[config.mk]
export PLATFORM = asap7
export DESIGN_NAME = cross_add_seq_ctrl
export DESIGN_NICKNAME = d
export VERILOG_FILES = /design/src/rtl/cross_add_seq_ctrl.sv
export SDC_FILE = /design/constraint.sdc
export NUM_CORES = 1
export LEC_CHECK = 0
export BUFFER_PORTS_ARGS = -buffer_cell BUFx2_ASAP7_75t_R
export CAP_MARGIN = 20
export CORE_UTILIZATION = 58
export CORNER = BC
export DETAILED_ROUTE_END_ITERATION = 7
export GPL_TIMING_DRIVEN = 0
export PLACE_DENSITY_LB_ADDON = 0.25
export SLEW_MARGIN = 0
export SYNTH_ARGS = -nofsm -noshare
export SYNTH_HDL_FRONTEND = slang
export SYNTH_SLANG_ARGS = --single-unit
[constraint.sdc]
# times in ps, capacitances in fF
create_clock -name clk -period 226 [get_ports clk]
set_input_delay 67.8 -clock clk [delete_from_list [all_inputs] [get_ports clk]]
set_output_delay 67.8 -clock clk [all_outputs]
set_load 1 [all_outputs]
[src/rtl/cross_add_seq_ctrl.sv]
// Beat sequencer for one cross-add pass: issues addresses 0..2^n-1 under enable/backpressure,
// waits for the datapath to drain, then pulses done.
module cross_add_seq_ctrl #(
  parameter int ADDR_WIDTH    = 12,
  parameter int LEVEL_WIDTH   = 4,
  parameter int DRAIN_LATENCY = 3
) (
  input  logic                   clk,
  input  logic                   rst,
  input  logic                   i_start,
  input  logic [LEVEL_WIDTH-1:0] i_n,
  input  logic                   i_s7_mode,
  input  logic                   i_en,
  input  logic                   i_hold,
  input  logic                   i_clear,
  output logic [ADDR_WIDTH-1:0]  o_addr_vpu,
  output logic                   o_we_vpu,
  output logic                   o_done_vpu,
  output logic                   o_s7_mode,
  output logic [LEVEL_WIDTH-1:0] o_n,
  output logic                   o_busy,
  output logic                   o_done
);

  localparam int DW = (DRAIN_LATENCY < 2) ? 1 : $clog2(DRAIN_LATENCY);

  typedef enum logic [1:0] {S_IDLE, S_RUN, S_DRAIN, S_FIN} state_t;

  state_t                 state_q, state_d;
  logic [ADDR_WIDTH-1:0]  cnt_q, cnt_d;
  logic [DW-1:0]          drain_q, drain_d;
  logic [ADDR_WIDTH-1:0]  addr_q, addr_d;
  logic                   we_q, we_d;
  logic                   done_q, done_d;
  logic                   busy_q, busy_d;
  logic                   done_vpu_q, done_vpu_d;
  logic [LEVEL_WIDTH-1:0] n_q, n_d;
  logic                   s7_q, s7_d;
  logic [ADDR_WIDTH-1:0]  last_addr;

  // Last beat address is 2^n - 1; levels at or above ADDR_WIDTH saturate to all ones.
  always_comb begin
    last_addr = '0;
    for (int i = 0; i < ADDR_WIDTH; i++) begin
      last_addr[i] = (i < int'(n_q));
    end
  end

  always_comb begin
    state_d = state_q;
    cnt_d   = cnt_q;
    drain_d = drain_q;
    addr_d  = addr_q;
    we_d    = 1'b0;
    n_d     = n_q;
    s7_d    = s7_q;
    if (i_clear) begin
      state_d = S_IDLE;
      cnt_d   = '0;
      drain_d = '0;
    end else begin
      case (state_q)
        S_IDLE: begin
          if (i_start) begin
            n_d     = i_n;
            s7_d    = i_s7_mode;
            cnt_d   = '0;
            state_d = S_RUN;
          end
        end
        S_RUN: begin
          if (i_en && !i_hold) begin
            we_d   = 1'b1;
            addr_d = cnt_q;
            cnt_d  = cnt_q + 1'b1;
            if (cnt_q == last_addr) begin
              state_d = S_DRAIN;
              drain_d = '0;
            end
          end
        end
        S_DRAIN: begin
          if (drain_q == DW'(DRAIN_LATENCY - 1)) begin
            state_d = S_FIN;
          end else begin
            drain_d = drain_q + 1'b1;
          end
        end
        S_FIN: begin
          state_d = S_IDLE;
        end
        default: state_d = S_IDLE;
      endcase
    end
    // Status flags are decoded from the next state so they line up with the state register.
    done_d     = (state_d == S_FIN);
    busy_d     = (state_d != S_IDLE);
    done_vpu_d = (state_d == S_IDLE) || (state_d == S_FIN);
  end

  always_ff @(posedge clk or posedge rst) begin
    if (rst) begin
      state_q    <= S_IDLE;
      cnt_q      <= '0;
      drain_q    <= '0;
      addr_q     <= '0;
      we_q       <= 1'b0;
      done_q     <= 1'b0;
      busy_q     <= 1'b0;
      done_vpu_q <= 1'b1;
      n_q        <= '0;
      s7_q       <= 1'b0;
    end else begin
      state_q    <= state_d;
      cnt_q      <= cnt_d;
      drain_q    <= drain_d;
      addr_q     <= addr_d;
      we_q       <= we_d;
      done_q     <= done_d;
      busy_q     <= busy_d;
      done_vpu_q <= done_vpu_d;
      n_q        <= n_d;
      s7_q       <= s7_d;
    end
  end

  assign o_addr_vpu = addr_q;
  assign o_we_vpu   = we_q;
  assign o_done_vpu = done_vpu_q;
  assign o_s7_mode  = s7_q;
  assign o_n        = n_q;
  assign o_busy     = busy_q;
  assign o_done     = done_q;

endmodule

# Word-level counts from Yosys, hierarchy flattened
# Index checks and enable logic that the tools add are counted.
totals:
  ff_bits: 37
  latchBits: 0
  ramBits: 0
  mem_bits_ro: 0
  inputBits: 11
  mem_count: 0
op_classes:
  add_sub_neg: 2
  multipliers: 0
  div_mod_pow: 0
  order_cmp: 12
  eq_ne: 10
  shifts: 0
  mux: 18
  n_bitwise: 1
  n_reduce_logical: 12
ops:
  columns: ["op", "n"]
  rows:
  - ["$mux 12", 3]
  - ["$pmux 12 s2", 1]
  - ["$mux 2", 9]
  - ["$lt 3x4->1 const A", 4]
  - ["$lt 4x4->1 const A", 4]
  - ["$add 12x1->12 const B", 1]
  - ["$eq 12x12->1", 1]
  - ["$ne 3x3->1 const B", 4]
  - ["$reduce_and 3->1", 3]
  - ["$eq 2x2->1 const B", 4]
  - ["$lt 1x4->1 const A", 2]
  - ["$lt 2x4->1 const A", 2]
  - ["$pmux 2 s4", 1]
  - ["$reduce_bool 3->1", 2]
  - ["$logic_not 2->1", 2]
  - ["$pmux 2 s2", 1]
  - ["$reduce_and 4->1", 1]
  - ["$mux 1", 3]
  - ["$add 2x1->2 const B", 1]
  - ["$eq 2x1->1 const B", 1]
  - ["$reduce_bool 2->1", 1]
  - ["$logic_and 1x1->1", 1]
  - ["$logic_not 1->1", 1]
  - ["$logic_or 1x1->1", 1]
  - ["$not 1->1", 1]

# Depth between registers and ports, before layout
logic_depth:
  depth_word: 8
  mapped_depth: 7

# Least setup slack after synthesis
# Ideal clock, no wire load.
synth_path:
  path_kind: "input to register"
  start: "in i_clear"
  end: "reg addr_q[11], in the netlist o_addr_vpu[11]"
  setup_ps: 14.7
  t_arrival_ps: 197.0
  path_slack_ps: 14.3
  stages: 7
  n_path_buf: 3
  path_cell_list: "BUFx3 > OR3x2 > OR3x1 > BUFx6f > INVx4 > BUFx6f > OA21x2"
synth_via:
  elab_chain_len: 2
synth_lines:
  columns: ["item", "line_no", "rtl"]
  rows:
  - ["start: declaration", "15", "input logic i_clear,"]
  - ["$not 1->1 (no line)", null, null]
  - ["$reduce_and 3->1 (no line)", null, null]
  - ["end signal: assignment", "117", "addr_q <= addr_d;"]
  - ["end: declaration", "32", "logic [ADDR_WIDTH-1:0] addr_q, addr_d;"]
# Every way passes these cells.
# A chain may end at the register's enable or synchronous reset.

# Worst setup path in the final report
layout_path:
  start: "reg n_q[2], in the netlist o_n[2]"
  end: "reg state_q[1]"
layout_via:
  elab_chain_len: 6
  elab_cells_between_ends: 17
layout_lines:
  columns: ["item", "line_no", "rtl"]
  rows:
  - ["start: declaration", "37", "logic [LEVEL_WIDTH-1:0] n_q, n_d;"]
  - ["start signal: assignment", "122", "n_q <= n_d;"]
  - ["$lt 1x4->1, or another cell as far along", "45", "last_addr[i] = (i < int'(n_q));"]
  - ["$eq 12x12->1 (*)", "76", "if (cnt_q == last_addr) begin"]
  - ["$mux 2 (*)", "76", null]
  - ["$mux 2 (*)", "72", "if (i_en && !i_hold) begin"]
  - ["$pmux 2 s4 (*)", "62", "case (state_q)"]
  - ["$mux 2 (*)", "57", "if (i_clear) begin"]
  - ["net state_d[1]", "29", "state_t state_q, state_d;"]
  - ["end signal: assignment", "114", "state_q <= state_d;"]
  - ["end: declaration", "29", null]
# Mark *: on every way through the listed nets, which the timed path passes. The rest lies on a longest branch.

==> run_results.csv <==
group,metric,value,unit
run_status,status,"finished, final reports clean",
timing,rsz0062_at_grt,"false",
route,route.vias.total,2212,
setup_path,r2r_slack,10,ps
logic_synthesis,ys_types,33,
logic_synthesis,ys_warn_count,1,
placement,hpwl,413,um
clock_network,cts.sinks,37,
floorplanning,core_area,53.5,um^2
layout,diodes,0,
timing,finalHoldViolCount,0,
layout,drive_gt1_share,37.1,%
clock_network,root_buffer,"BUFx2",
power,ir_drop,3.85,mV
clock_network,cts_tree,"built",
route,postRouteAntennaNets,0,
route,drtPass1Iterations,2,
setup_path,crit_path_end,"state_q[1]",
grt,grt_pass1_vias,2043,
logic_synthesis,yosysSeqAreaShare,44.3,%
grt,overflow,0,
placement,io_buffers,30,
layout,syn_to_final_growth,20.0,%
layout,final_cells,361,
setup_path,path_max_fanout,10,
clock_network,htree_levels,2,
timing,worstMarginPinSlew,127,ps
placement,place.gp.congestion,0.548,
route,post_drt_wl_per_cell,1.50,um
route,totalWireLength,542,um
floorplanning,ios,32,
timing,fin_tns_setup,0,ps
logic_synthesis,syn_area,31.7,um^2
timing,timing.fmax,4.62,GHz
timing,period_share,95.7,%
logic_synthesis,avgSynthCellArea,0.137,um^2
placement,numPlacedInstances,352,
timing,setup_violations,0,
power,powerDensity,17700,nW/um^2
timing,layout_setup_ws,9.65,ps
setup_path,r2r_end,"state_q[1]",
layout,final_util,71.1,%
timing,slew-limit-headroom,60.4,%
grt,grt_pass1_wl,896,um
floorplanning,initial_core_util,59.2,%
grt,grt_max_degree,38,
timing,layout_min_cycle_time,216,ps
setup_path,reg2regPathDepth,7,
floorplanning,die_w,9.39,um
floorplanning,die-area,88.2,um^2
setup_path,worstSetupEndpointType,"register",
clock_network,clkSlewWorstSetupHoldPaths,26,ps
setup_path,worstPathArrival,243,ps
clock_network,ctsHoldBuffers,0,
clock_network,cts_resized,0,
clock_network,clock_latency,39,ps
setup_path,r2r-start,"o_n[2]",
run,maxCapViolCount,0,
logic_synthesis,synth_adder_area_share,0,%
logic_synthesis,synth_xor_area_share,3.04,%
grt,grt.total_usage,7.95,%
clock_network,cts_buffers,5,
route,avgViaCountPerCell,6.13,
route,dr.first_iter.drc_count,36,
logic_synthesis,synth_comb_area_leader,"simple AND/OR/NAND/NOR gates",
timing,drv_slew,0,
setup_path,cp-start-kind,"register",
floorplanning,rows,27,
setup_path,crit_type,"register to register",
power,p_leak,19.6,nW
setup_path,startpoint,"o_n[2]",
setup_path,critPathRequiredTime,252,ps
hold_path,hold_depth,2,
clock_network,clk_path_buf_depth,2,
hold_path,hp-class,"input port to register",
logic_synthesis,synth-seq-cells,37,
route,drc,0,
floorplanning,die_h,9.39,um
timing,clock_skew,3.74,ps
layout,nNetsFinal,317,
placement,dp_slack,0.787,ps
logic_synthesis,synth-compound-area-share,18.4,%
clock_network,cts.repair_timing.setup_buffer_count,0,
logic_synthesis,synthSimpleGateAreaFrac,23.7,%
logic_synthesis,netlist_instances,232,
worst min path at each step:
| stage | from | end | slack [ps] |
|---|---|---|---|
| 2_1_floorplan | o_s7_mode | o_s7_mode | 47 |
| 3_3_place_gp | o_s7_mode | o_s7_mode | 48 |
| 3_5_place_dp | o_s7_mode | o_s7_mode | 49 |
| 4_1_cts | i_s7_mode | o_s7_mode | 39 |
| 5_1_grt | i_s7_mode | o_s7_mode | 38 |
| 6_report | i_n[0] | o_n[0] | 40 |
cell usage after synthesis:
cell         instances  area [um^2]
INVx1               39         1.71
DFFASRHQNx1         37         14.0
OA21x2              19         1.94
NAND2x1             17         1.49
AND3x1              14         1.22
AND2x2              10        0.875
OR2x2               10        0.875
AO21x1               9        0.787
OAI21x1              9         1.05
OR3x1                8        0.700
BUFx2                7        0.510
OR4x1                7        0.714
OA211x2              6        0.700
BUFx6f               5        0.729
AOI21x1              4        0.467
XNOR2x2              4        0.642
NOR2x1               3        0.262
OR3x2                3        0.306
OR5x1                3        0.350
AND4x1               2        0.204
AO31x2               2        0.467
BUFx3                2        0.175
XOR2x2               2        0.321
AND3x2               1        0.102
AND5x1               1        0.117
AO21x2               1        0.102
AOI211x1             1        0.175
AOI22x1              1        0.146
BUFx4f               1        0.117
INVx4                1       0.0875
NAND3x1              1        0.160
OR3x4                1        0.131
TIEHIx1              1       0.0437
area by class of cell:
class / instances / area (um^2)
timing repair buffer: 31 / 2.45
clock buffer: 6 / 0.598
sequential: 37 / 14.0
inverter: 40 / 1.79
fill: 331 / 15.5
clock inverter: 2 / 0.146
multi-input combinational: 139 / 14.3
tap: 54 / 1.57
buffer: 15 / 1.53
tie: 37 / 1.62
sequential cells by signal, indices dropped and copies added, names as in the netlist, 2 cells and up:
name	cells
drain_q	2
o_addr_vpu	12
state_q	2
o_n	4
cnt_q	12
critical path: stages, from the launching register on:
cell	delay, ps
DFFASRHQNx1	60
BUFx6f	24
OA211x2	30
OAI21x1	10
OA21x2	16
OA21x2	18
AND3x2	26
AO21x2	17
stage by stage:
step	power, mW	cell area, um^2	hold WS [ps]
floorplan	0.465	33.3	46.9
global placement	0.522	37.0	48.3
detailed placement	0.527	37.0	48.5
CTS	0.675	37.8	39.2
global route	0.696	38.0	37.7
finish	0.673	38.0	40.0
placed cells by master, fill, tap and decap left out, types with 2 or more instances in the layout:
master       count
BUFx2           42
INVx1           39
DFFASRHQNx1     37
TIEHIx1         37
OA21x2          19
NAND2x1         17
AND3x1          14
AND2x2          10
OR2x2           10
OAI21x1          9
AO21x1           9
OR3x1            8
OR4x1            7
OA211x2          6
BUFx6f           5
AOI21x1          4
XNOR2x2          4
NOR2x1           3
OR3x2            3
OR5x1            3
BUFx3            2
AO31x2           2
AND4x1           2
XOR2x2           2
INVx3            2
cells by family (layout without fill, tap and decap cells):
kind of cell | Yosys count | in the layout
and+or+nand+nor | 81 | 81
buffers and inverters | 55 | 94
AOI/OAI and AO/OA | 52 | 52
DFF | 37 | 37
xor gates and xnor gates | 6 | 6
other | 1 | 37
report_power, final:
group	internal [mW]	total [mW]	switching, mW
clock network	0.0647	0.151	0.0865
logic	0.132	0.262	0.131
registers	0.240	0.260	0.0194
routing by layer:
metal  wire length [um]  global-route usage (%)
M4                   55                    3.03
M7                    0                       0
M2                  198                    16.9
M3                  272                    16.5
M5                   15                    2.29
M6                    0                       0
No activity file was read; power rests on OpenSTA's default activity.
